File: src/rtl/register_file.sv
// register_file: 2^A x N register file with one synchronous write port and
// two independent combinational read ports. Word 0 is hardwired to zero and
// is not backed by storage. Each read port is a binary 2^A-to-1 mux tree.
//
// Optional feature: define REGFILE_BYPASS_EN to forward the in-flight write
// data to any read port addressing the word being written in the same cycle.
// Without it, a same-cycle read returns the value stored before the edge.
//
// Interface timing: there is no handshake. A write presented with wr_ena=1
// is committed at the next rising clk edge unless rst is high on that edge,
// in which case every word is cleared and the write is dropped.
module register_file #(
  parameter int N = 32,
  parameter int A = 5
) (
  input  logic         clk,
  input  logic         rst,
  input  logic         wr_ena,
  input  logic [A-1:0] wr_addr,
  input  logic [N-1:0] wr_data,
  input  logic [A-1:0] rd_addr0,
  output logic [N-1:0] rd_data0,
  input  logic [A-1:0] rd_addr1,
  output logic [N-1:0] rd_data1
);

  localparam int DEPTH = 1 << A;

  // Only words 1..DEPTH-1 hold state; word 0 is a constant zero leaf.
  logic [DEPTH-1:1][N-1:0] regs_q;
  logic [DEPTH-1:1][N-1:0] regs_d;

  // Mux leaves: word 0 is zero, words 1.. come from storage.
  logic [DEPTH-1:0][N-1:0] leaves;
  logic [N-1:0]            mux0;
  logic [N-1:0]            mux1;

  assign leaves = {regs_q, {N{1'b0}}};

  // Binary mux tree, reduced in place: level l pairs adjacent entries using
  // address bit l, halving the live entries each level until one remains.
  // Writing entry i only after reading entries 2i and 2i+1 keeps the in-place
  // reduction safe because i <= 2i.
  function automatic logic [N-1:0] mux_tree(
    input logic [DEPTH-1:0][N-1:0] words,
    input logic [A-1:0]            sel
  );
    logic [DEPTH-1:0][N-1:0] stage;
    stage = words;
    for (int l = 0; l < A; l++) begin
      for (int i = 0; i < DEPTH / 2; i++) begin
        if (i < (DEPTH >> (l + 1))) begin
          stage[i] = sel[l] ? stage[2*i+1] : stage[2*i];
        end
      end
    end
    return stage[0];
  endfunction

  // Next-state: the addressed word takes the write data; writes to word 0 vanish.
  always_comb begin
    regs_d = regs_q;
    if (wr_ena && (wr_addr != '0)) begin
      regs_d[wr_addr] = wr_data;
    end
  end

  // Storage update; reset wins over a write presented on the same edge.
  always_ff @(posedge clk) begin
    if (rst) begin
      regs_q <= '0;
    end else begin
      regs_q <= regs_d;
    end
  end

  // Read-port multiplexers from stored state.
  always_comb begin
    mux0 = mux_tree(leaves, rd_addr0);
    mux1 = mux_tree(leaves, rd_addr1);
  end

`ifdef REGFILE_BYPASS_EN
  // A write is forwardable only when it will actually be committed.
  logic fwd_ok;
  assign fwd_ok = wr_ena && !rst && (wr_addr != '0);

  // Per-port forwarding of the in-flight write data.
  always_comb begin
    rd_data0 = (fwd_ok && (rd_addr0 == wr_addr)) ? wr_data : mux0;
    rd_data1 = (fwd_ok && (rd_addr1 == wr_addr)) ? wr_data : mux1;
  end
`else
  // Reads reflect stored state only.
  always_comb begin
    rd_data0 = mux0;
    rd_data1 = mux1;
  end
`endif

endmodule

File: config.mk
export PLATFORM = ihp-sg13g2
export DESIGN_NAME = register_file
export DESIGN_NICKNAME = d
export VERILOG_FILES = /design/src/rtl/register_file.sv
export SDC_FILE = /design/constraint.sdc
export NUM_CORES = 2
export LEC_CHECK = 0
export BUFFER_PORTS_ARGS = -buffer_cell sg13g2_buf_2
export CAP_MARGIN = 20
export CORE_MARGIN = 22
export CORE_UTILIZATION = 33
export CTS_CLUSTER_DIAMETER = 30
export DETAILED_ROUTE_END_ITERATION = 8
export GPL_ROUTABILITY_DRIVEN = 1
export SYNTH_ARGS = -nofsm -noshare
export SYNTH_HDL_FRONTEND = slang
export SYNTH_SLANG_ARGS = --single-unit
export TNS_END_PERCENT = 20
File: constraint.sdc
create_clock -name clk -period 1.8 [get_ports clk]
set_input_delay 0.27 -clock clk [delete_from_list [all_inputs] [get_ports clk]]
set_output_delay 0.27 -clock clk [all_outputs]
set_load 0.005 [all_outputs]
File: ihp-sg13g2_excerpts/config.mk
# Excerpt of ihp-sg13g2/config.mk
# The design's config.mk overrides what is set with ?=.
export DONT_USE_CELLS += \
sg13g2_lgcp_1 \
sg13g2_sighold \
sg13g2_slgcp_1 \
sg13g2_dfrbp_2
export IO_PLACER_V ?= Metal2
export IO_PLACER_H ?= Metal3
export MIN_ROUTING_LAYER    ?= Metal2
export MAX_ROUTING_LAYER    ?= Metal5
File: ihp-sg13g2_excerpts/tech.lef
# Excerpt of ihp-sg13g2/lef/sg13g2_tech.lef
LAYER Metal1
  TYPE ROUTING ;
  DIRECTION HORIZONTAL ;
  PITCH 0.42 ;
  WIDTH 0.16 ;
END Metal1
LAYER Metal2
  TYPE ROUTING ;
  DIRECTION VERTICAL ;
  PITCH 0.48 ;
  WIDTH 0.20 ;
END Metal2
LAYER Metal3
  TYPE ROUTING ;
  DIRECTION HORIZONTAL ;
  PITCH 0.42 ;
  WIDTH 0.20 ;
END Metal3
LAYER Metal4
  TYPE ROUTING ;
  DIRECTION VERTICAL ;
  PITCH 0.48 ;
  WIDTH 0.20 ;
END Metal4
LAYER Metal5
  TYPE ROUTING ;
  DIRECTION HORIZONTAL ;
  PITCH 0.42 ;
  WIDTH 0.20 ;
END Metal5
# Excerpt of ihp-sg13g2/lef/sg13g2_stdcell.lef
SITE CoreSite
  CLASS CORE ;
  SIZE 0.48 BY 3.78 ;
END CoreSite
File: ihp-sg13g2_excerpts/setRC.tcl
# Excerpt of ihp-sg13g2/setRC.tcl
# kohm/um and pF/um, for estimates until the routed wires are extracted.
set_layer_rc -layer Metal2 -resistance 2.53519E-03 -capacitance 1.69121E-04
set_layer_rc -layer Metal3 -resistance 1.54329E-03 -capacitance 1.82832E-04
set_layer_rc -layer Metal4 -resistance 6.31424E-04 -capacitance 1.66454E-04
set_layer_rc -layer Metal5 -resistance 6.84051E-04 -capacitance 8.57431E-05
set_wire_rc -signal -resistance 2.07259E-03 -capacitance 1.73072E-04
set_wire_rc -clock -resistance 2.48603E-03 -capacitance 1.44812E-04
File: ihp-sg13g2_excerpts/cells.lib
/* Excerpt of the cell library that the flow read, with its values unchanged. It holds, for a
   selection of cell families, the type with the most total area after synthesis. Some cells of the
   worst setup path after synthesis are included. Delay tables are given for some arcs of that path,
   cut to the rows and columns near its slews and loads. Of an arc's conditions, only those that set
   its delay on the path are kept. Further tables are examples, with their first few index points
   only. Everything else is left out. */
/* ihp-sg13g2/lib/sg13g2_stdcell_typ_1p20V_25C.lib */
library (sg13g2_stdcell_typ_1p20V_25C) {
  delay_model : table_lookup;
  capacitive_load_unit (1,pf);
  leakage_power_unit : "1pW";
  time_unit : "1ns";
  voltage_unit : "1V";
  nom_temperature : 25;
  nom_voltage : 1.2;
  operating_conditions (sg13g2_stdcell_typ_1p20V_25C) {
    process : 1;
    temperature : 25;
    voltage : 1.2;
  }
  power_lut_template (POWER_7x7ds1) {
    variable_1 : input_transition_time;
    variable_2 : total_output_net_capacitance;
  }
  lu_table_template (TIMING_DELAY_7x7ds1) {
    variable_1 : input_net_transition;
    variable_2 : total_output_net_capacitance;
  }
  power_lut_template (passive_POWER_7x1ds1) {
    variable_1 : input_transition_time;
  }
  cell (sg13g2_a21oi_1) {
    area : 9.072;
    cell_leakage_power : 114.477;
    pin (Y) {
      direction : "output";
      function : "!((A1*A2)+B1)";
      max_capacitance : 0.3;
    }
    pin (A1) {
      direction : "input";
      capacitance : 0.00301392;
      rise_capacitance : 0.00298592;
      fall_capacitance : 0.00304192;
    }
    pin (A2) {
      direction : "input";
      capacitance : 0.00304949;
      rise_capacitance : 0.00309582;
      fall_capacitance : 0.00300316;
    }
    pin (B1) {
      direction : "input";
      capacitance : 0.00287829;
      rise_capacitance : 0.0029488;
      fall_capacitance : 0.00280779;
    }
  }
  cell (sg13g2_a22oi_1) {
    area : 10.8486;
    pin (Y) {
      direction : "output";
      function : "!((A1*A2)+(B1*B2))";
      max_capacitance : 0.3;
      timing () {
        related_pin : "A2";
        timing_sense : negative_unate;
        timing_type : combinational;
        when : "(A1 * B1)";
        cell_rise (TIMING_DELAY_7x7ds1) {
          index_1 ("0.0186, 0.0966");
          index_2 ("0.001, 0.0234");
          values ( \
            "0.0613914, 0.19217", \
            "0.0914372, 0.225951" \
          );
        }
      }
    }
    pin (A1) {
      direction : "input";
      capacitance : 0.00310361;
      rise_capacitance : 0.00308057;
      fall_capacitance : 0.00312665;
    }
    pin (A2) {
      direction : "input";
      capacitance : 0.00309569;
      rise_capacitance : 0.00314706;
      fall_capacitance : 0.00304433;
    }
    pin (B1) {
      direction : "input";
      capacitance : 0.00303787;
      rise_capacitance : 0.00317505;
      fall_capacitance : 0.0029007;
    }
    pin (B2) {
      direction : "input";
      capacitance : 0.00301539;
      rise_capacitance : 0.00307879;
      fall_capacitance : 0.002952;
    }
  }
  cell (sg13g2_buf_16) {
    area : 45.36;
    pin (X) {
      direction : "output";
      function : "A";
      max_capacitance : 4.8;
      timing () {
        related_pin : "A";
        timing_sense : positive_unate;
        timing_type : combinational;
        cell_rise (TIMING_DELAY_7x7ds1) {
          index_1 ("0.0186, 0.0966");
          index_2 ("0.001, 0.3744");
          values ( \
            "0.0559696, 0.129942", \
            "0.09361, 0.168776" \
          );
        }
      }
    }
    pin (A) {
      direction : "input";
      capacitance : 0.0170499;
      rise_capacitance : 0.0173358;
      fall_capacitance : 0.016764;
    }
  }
  cell (sg13g2_buf_4) {
    area : 14.5152;
    pin (X) {
      direction : "output";
      function : "A";
      max_capacitance : 1.2;
      timing () {
        related_pin : "A";
        timing_sense : positive_unate;
        timing_type : combinational;
        cell_rise (TIMING_DELAY_7x7ds1) {
          index_1 ("0.0186, 0.0966, 0.174");
          index_2 ("0.0936, 0.156");
          values ( \
            "0.146472, 0.190494", \
            "0.189354, 0.233147", \
            "0.221334, 0.264958" \
          );
        }
      }
    }
    pin (A) {
      direction : "input";
      capacitance : 0.00370215;
      rise_capacitance : 0.0038592;
      fall_capacitance : 0.00354511;
    }
  }
  cell (sg13g2_buf_8) {
    area : 23.5872;
    pin (X) {
      direction : "output";
      function : "A";
      max_capacitance : 2.4;
      timing () {
        related_pin : "A";
        timing_sense : positive_unate;
        timing_type : combinational;
        cell_rise (TIMING_DELAY_7x7ds1) {
          index_1 ("0.0186, 0.0966");
          index_2 ("0.001, 0.1872");
          values ( \
            "0.0558704, 0.128711", \
            "0.0936785, 0.167695" \
          );
        }
      }
    }
    pin (A) {
      direction : "input";
      capacitance : 0.00856578;
      rise_capacitance : 0.00870885;
      fall_capacitance : 0.00842272;
    }
  }
  cell (sg13g2_dfrbpq_1) {
    area : 48.9888;
    cell_leakage_power : 510.516;
    pin (Q) {
      direction : "output";
      function : "IQ";
      max_capacitance : 0.3;
    }
    pin (CLK) {
      direction : "input";
      capacitance : 0.00276968;
      rise_capacitance : 0.00296935;
      fall_capacitance : 0.00253673;
      internal_power () {
        rise_power (passive_POWER_7x1ds1) {
          index_1 ("0.0186, 0.0966");
          values ( \
            "0.0110468, 0.0106605" \
          );
        }
      }
    }
    pin (D) {
      direction : "input";
      capacitance : 0.00141962;
      rise_capacitance : 0.00140953;
      fall_capacitance : 0.00142972;
    }
    pin (RESET_B) {
      direction : "input";
      capacitance : 0.00508666;
      rise_capacitance : 0.00509659;
      fall_capacitance : 0.00507838;
    }
    ff (IQ,IQN) {
      clear : "RESET_B'";
      clocked_on : "CLK";
      next_state : "D";
    }
  }
  cell (sg13g2_mux4_1) {
    area : 38.1024;
    cell_leakage_power : 464.975;
    pin (X) {
      direction : "output";
      function : "(A0*(!S0*!S1))+(A1*(S0*!S1))+(A2*(!S0*S1))+(A3*(S0*S1))";
      max_capacitance : 0.3;
      timing () {
        related_pin : "S0";
        timing_sense : negative_unate;
        timing_type : combinational;
        when : "(A2 * !A3 * S1)";
        cell_fall (TIMING_DELAY_7x7ds1) {
          index_1 ("0.0966, 0.174");
          index_2 ("0.001, 0.0234, 0.039");
          values ( \
            "0.234428, 0.315231, 0.355565", \
            "0.259685, 0.3404, 0.380296" \
          );
        }
      }
    }
    pin (A0) {
      direction : "input";
      capacitance : 0.0027824;
      rise_capacitance : 0.00282588;
      fall_capacitance : 0.00273892;
    }
    pin (A1) {
      direction : "input";
      capacitance : 0.00275974;
      rise_capacitance : 0.00280055;
      fall_capacitance : 0.00271894;
    }
    pin (A2) {
      direction : "input";
      capacitance : 0.00278105;
      rise_capacitance : 0.0028228;
      fall_capacitance : 0.0027393;
    }
    pin (A3) {
      direction : "input";
      capacitance : 0.00284281;
      rise_capacitance : 0.00288339;
      fall_capacitance : 0.00280222;
    }
    pin (S0) {
      direction : "input";
      capacitance : 0.00824878;
      rise_capacitance : 0.00983066;
      fall_capacitance : 0.0066669;
    }
    pin (S1) {
      direction : "input";
      capacitance : 0.00501805;
      rise_capacitance : 0.0050733;
      fall_capacitance : 0.0049628;
    }
  }
  cell (sg13g2_nand2_1) {
    area : 7.2576;
    cell_leakage_power : 81.2456;
    pin (Y) {
      direction : "output";
      function : "!(A*B)";
      max_capacitance : 0.3;
      internal_power () {
        related_pin : "B";
        rise_power (POWER_7x7ds1) {
          index_1 ("0.0186, 0.0966, 0.174");
          index_2 ("0.001, 0.0234, 0.039");
          values ( \
            "0.00191815, 0.00206323, 0.00203896", \
            "0.00176814, 0.00192937, 0.00193448", \
            "0.00188254, 0.00186873, 0.00190522" \
          );
        }
      }
    }
    pin (A) {
      direction : "input";
      capacitance : 0.00288593;
      rise_capacitance : 0.00292764;
      fall_capacitance : 0.00284422;
    }
    pin (B) {
      direction : "input";
      capacitance : 0.00297812;
      rise_capacitance : 0.00309603;
      fall_capacitance : 0.0028602;
    }
  }
  cell (sg13g2_nand4_1) {
    area : 10.8864;
    pin (Y) {
      direction : "output";
      function : "!(A*B*C*D)";
      max_capacitance : 0.3;
      timing () {
        related_pin : "B";
        timing_sense : negative_unate;
        timing_type : combinational;
        cell_fall (TIMING_DELAY_7x7ds1) {
          index_1 ("0.0186, 0.0966");
          index_2 ("0.001, 0.0234, 0.039");
          values ( \
            "0.0712232, 0.249198, 0.371532", \
            "0.0971045, 0.281225, 0.404159" \
          );
        }
      }
    }
    pin (A) {
      direction : "input";
      capacitance : 0.00287103;
      rise_capacitance : 0.00290247;
      fall_capacitance : 0.00283958;
    }
    pin (B) {
      direction : "input";
      capacitance : 0.00301034;
      rise_capacitance : 0.00310698;
      fall_capacitance : 0.00291369;
    }
    pin (C) {
      direction : "input";
      capacitance : 0.00302907;
      rise_capacitance : 0.00313842;
      fall_capacitance : 0.00291972;
    }
    pin (D) {
      direction : "input";
      capacitance : 0.00299934;
      rise_capacitance : 0.00312127;
      fall_capacitance : 0.00287742;
    }
  }
}
== The excerpt's cells in the synthesized netlist ==
Instances and area
  dfrbpq_1: number 992, area 48596.9 sq um
  nand2_1: number 2109, area 15306.3 sq um
  mux4_1: number 328, area 12497.6 sq um
  a21oi_1: number 1025, area 9298.8 sq um
  buf_8: number 272, area 6415.7 sq um
  a22oi_1: number 256, area 2777.2 sq um
  buf_4: number 146, area 2119.2 sq um
  nand4_1: number 56, area 609.6 sq um
  buf_16: number 5, area 226.8 sq um
  other types (24): number 1198, area 11468.8 sq um
  all cells: number 6387, area 109317.0 sq um

== Slew, load and delay along the worst setup path after synthesis ==
No wires, ideal clock.
Start of the path
  kind: input port to output port
  input arrival: 0.2700 ns
Arc by arc
  buf_8: arc A->X, edges rise->rise, slew at the input 0.0000 ns, load capacitance 0.0290 pF, cell delay 0.0578 ns
  buf_16: arc A->X, edges rise->rise, slew at the input 0.0271 ns, load capacitance 0.0734 pF, cell delay 0.0744 ns
  buf_16: arc A->X, edges rise->rise, slew at the input 0.0324 ns, load capacitance 0.0700 pF, cell delay 0.0763 ns
  buf_4: arc A->X, edges rise->rise, slew at the input 0.0318 ns, load capacitance 0.0983 pF, cell delay 0.1570 ns
  mux4_1: arc S0->X, edges rise->fall, slew at the input 0.1117 ns, load capacitance 0.0030 pF, cell delay 0.2467 ns
  a22oi_1: arc A2->Y, edges fall->rise, slew at the input 0.0391 ns, load capacitance 0.0031 pF, cell delay 0.0817 ns
  nand4_1: arc B->Y, edges rise->fall, slew at the input 0.0691 ns, load capacitance 0.0050 pF, cell delay 0.1205 ns
End of the path
  data arrival time: 1.0845 ns
  required time: 1.5300 ns
  setup slack: 0.4455 ns

==> results.py <==
metrics = {
    "critical_path": {
        "path_buf_inv": 7,
        "crit_cells": 10,
        "crit_start": "rd_addr0[0]",
        "rr_startpoint": "leaves[206]",
        "cp_cell_sequence": "buf_8 > buf_16 > buf_16 > buf_8 > buf_1 > mux4_1 > a22oi_1 > nand4_1 > buf_4 > buf_8",
        "worst-path-max-fanout": 8,
        "cp-start-kind": "input port",
        "cpLargestDelayFamily": "buffers and inverters",
        "rr_worst_depth": 4,
        "crit_end": "rd_data0[17]",
        "cp.arrival_ns": 2.17,
        "critical-path-max-stage-delay_ns": 0.69,
        "critPathRequiredTime_ns": 1.53,
        "ff2ff_setup_slack_ns": 1.21,
        "cpMaxStageDelayCell": "nand4_1",
        "crit_path_end_kind": "output pin",
        "critPathKind": "in -> out",
        "path_common_cell": "buf_8",
        "r2r_end": "leaves[206]",
    },
    "sta": {
        "tns_ns": -8.91,
        "tightest_slew_ns": 0.780,
        "period_minus_slack_ns": 2.44,
        "grt_setup_unrepaired": "yes",
        "fin_skew_ns": 0,
        "drv_slew": 0,
        "hold-worst-slack_ns": 0.111,
        "fin_crit_sh": 1.36,
        "relSlewSlack": 0.689,
        "setup_viol": 60,
        "drv_fanout": 1,
        "hold_violations": 0,
        "setup_slack_ns": -0.644,
        "fmax_mhz": 409,
    },
    "global_routing": {
        "grt_overflow_total": 0,
        "antenna_found_initial": 4,
        "grt_first_pass_wirelength_mm": 457,
        "grt_pass1_vias": 54400,
        "grtUsageTotal": 0.104,
        "grt_max_degree": 17,
    },
    "die": {
        "fp.coreArea_sq_mm": 0.330,
        "die_h_microns": 620,
        "n_tap_cell": 0,
        "start_util": 0.331,
        "ios": 114,
        "rows": 152,
        "die_area_sq_mm": 0.384,
        "die_width_microns": 620,
    },
    "finish": {
        "drive_gt1_frac": 0.189,
        "layout_commonest_cell": "nand2_1",
        "fillCellCount": 18900,
        "final_cell_mix": "nand2_1, a21oi_1, tiehi, dfrbpq_1, buf_1",
        "multi_input_area_sq_mm": 0.0494,
        "nets": 8718,
        "largest_register_ffs": 992,
        "fin_cells": 8892,
        "diodes": 0,
        "regArea_sq_mm": 0.0488,
        "area_growth_pct": 34.0,
    },
    "synth": {
        "synth_seq_cells": 992,
        "synth-simple-area-share": 0.184,
        "synthMuxAreaShare": 0.129,
        "ys_types": 33,
        "netlist_instances": 6387,
        "synth_ff_type": "dfrbpq_1",
        "ys.warnings.count": 1,
        "synth_xor_area_frac": 0,
        "synth_comb_area_leader": "simple AND/OR/NAND/NOR gates",
        "synth-compound-area-share": 0.137,
        "syn-cell-area_sq_mm": 0.109,
        "ys_seq_area_frac": 0.445,
        "syn_avg_cell_area_sq_um": 17.1,
    },
    "detailed_routing": {
        "wl_metal3_mm": 143,
        "dr_total_vias": 56400,
        "via_per_inst": 6.34,
        "drt_iter0_drc": 4722,
        "wl_mm": 321,
        "highest_layer": "Metal5",
        "wl_metal2_mm": 153,
        "postRouteAntennaNets": 0,
        "dr.pass1.iters": 7,
        "drc": 0,
        "wl_metal4_mm": 23.6,
        "detail_route.wl_per_cell_microns": 36.1,
    },
    "place": {
        "place_congestion": 0.556,
        "place_hpwl_mm": 246,
        "dp.cells": 8203,
        "portBuffers": 113,
    },
    "outcome": {
        "status": "finished with violations",
        "violations": "max-fanout violations, negative setup slack",
    },
    "hold_path": {
        "hold_class": "in -> reg",
    },
    "clock_tree": {
        "cts_buffer_depth": 4,
        "cts-root-buf": "buf_16",
        "cts_tree": "done",
        "clk-insertion-delay-late_ns": 0.44,
        "cts_max_level": 6,
        "cts_sinks": 992,
        "cts_inserted_buffers": 399,
        "path_clk_slew_ns": 0.02,
    },
    "job": {
        "max_cap_viol_count": 0,
    },
    "power": {
        "peakVddDrop_v": 0.0298,
        "p_leak_nw": 12700,
        "power_density_mw_per_mm2": 552,
    },
}
logic make-up after synthesis:
logic type | Yosys count
and+or+nand+nor | 2611
AOI/OAI and AO/OA | 1595
DFF | 992
buffers and inverters | 774
muxes | 414
other | 1
cells in the mapped netlist, drive strengths merged (2+ instances only):
| library cell | count | share of area |
|---|---|---|
| and3 | 2 | 0.00023 |
| a21oi | 1025 | 0.085 |
| nor3 | 4 | 0.00033 |
| dfrbpq | 992 | 0.44 |
| nor2 | 46 | 0.0040 |
| nand2b | 248 | 0.021 |
| and2 | 4 | 0.00033 |
| o21ai | 295 | 0.024 |
| or2 | 28 | 0.0023 |
| mux4 | 328 | 0.11 |
| or4 | 3 | 0.00040 |
| inv | 13 | 0.00071 |
| nand4 | 56 | 0.0056 |
| a22oi | 256 | 0.025 |
| mux2 | 86 | 0.014 |
| buf | 761 | 0.10 |
| nand3 | 64 | 0.0053 |
| nor4 | 5 | 0.0010 |
| nor2b | 37 | 0.0032 |
| nand3b | 3 | 0.00035 |
| nand2 | 2109 | 0.14 |
| a221oi | 17 | 0.0023 |
| a21o | 2 | 0.00023 |
through the flow:
stage                     power [W]  area [sq um]  setup WS, ns  utilization
after floorplan              0.0330        117000         0.446            -
after global placement       0.0346        124000        -0.723        0.375
after detailed placement     0.0347        124000        -0.753        0.376
after CTS                    0.0805        146000        -0.720        0.441
after global routing         0.0822        147000        -0.764        0.443
final                        0.0808        147000        -0.644        0.443
timing repair:
action                     CTS  global route
pin swaps                  123            46
setup buffers               19            31
cloned                       0             0
resized for setup          214           100
setup endpoints to repair   64            64
hold buffers                17             2
hold endpoints to repair    54             4
worst min-delay path by stage:
stage                      from          end  slack (ns)  cells after the start
finish              wr_data[25]  leaves[409]        0.11                      3
global route        wr_data[25]  leaves[409]       0.006                      3
CTS                 wr_data[25]  leaves[409]       0.005                      3
detailed placement  leaves[479]  leaves[479]        0.30                      2
global placement    leaves[413]  leaves[413]        0.29                      2
floorplan           leaves[544]  leaves[544]        0.28                      2
worst register-to-register path, stage delays in order, from the launching register on:
cell and delay (ns):
dfrbpq_2 0.18, buf_2 0.07, buf_1 0.07, nand2_1 0.05, a21oi_1 0.09
per-layer routing:
layer / track usage / vias up
Metal5: 0.000626 / -
Metal4: 0.00789 / 90
Metal3: 0.168 / 2702
Metal2: 0.248 / 26600
Metal1: - / 27000
final cells by class:
class                           instances  area share
Inverter                               13    0.000557
Sequential cell                       992       0.333
Tie cell                              992      0.0491
Multi-Input combinational cell       4620       0.338
Timing Repair Buffer                 1650       0.141
Clock buffer                          436       0.130
Clock inverter                        189     0.00869
where the power goes:
group	internal, W	total [W]	switching [W]
Sequential	0.0301	0.0302	0.0000822
Clock	0.0342	0.0461	0.0119
Combinational	0.00217	0.00454	0.00237
Total	0.0665	0.0808	0.0143
No activity file was read; power rests on OpenSTA's default activity.
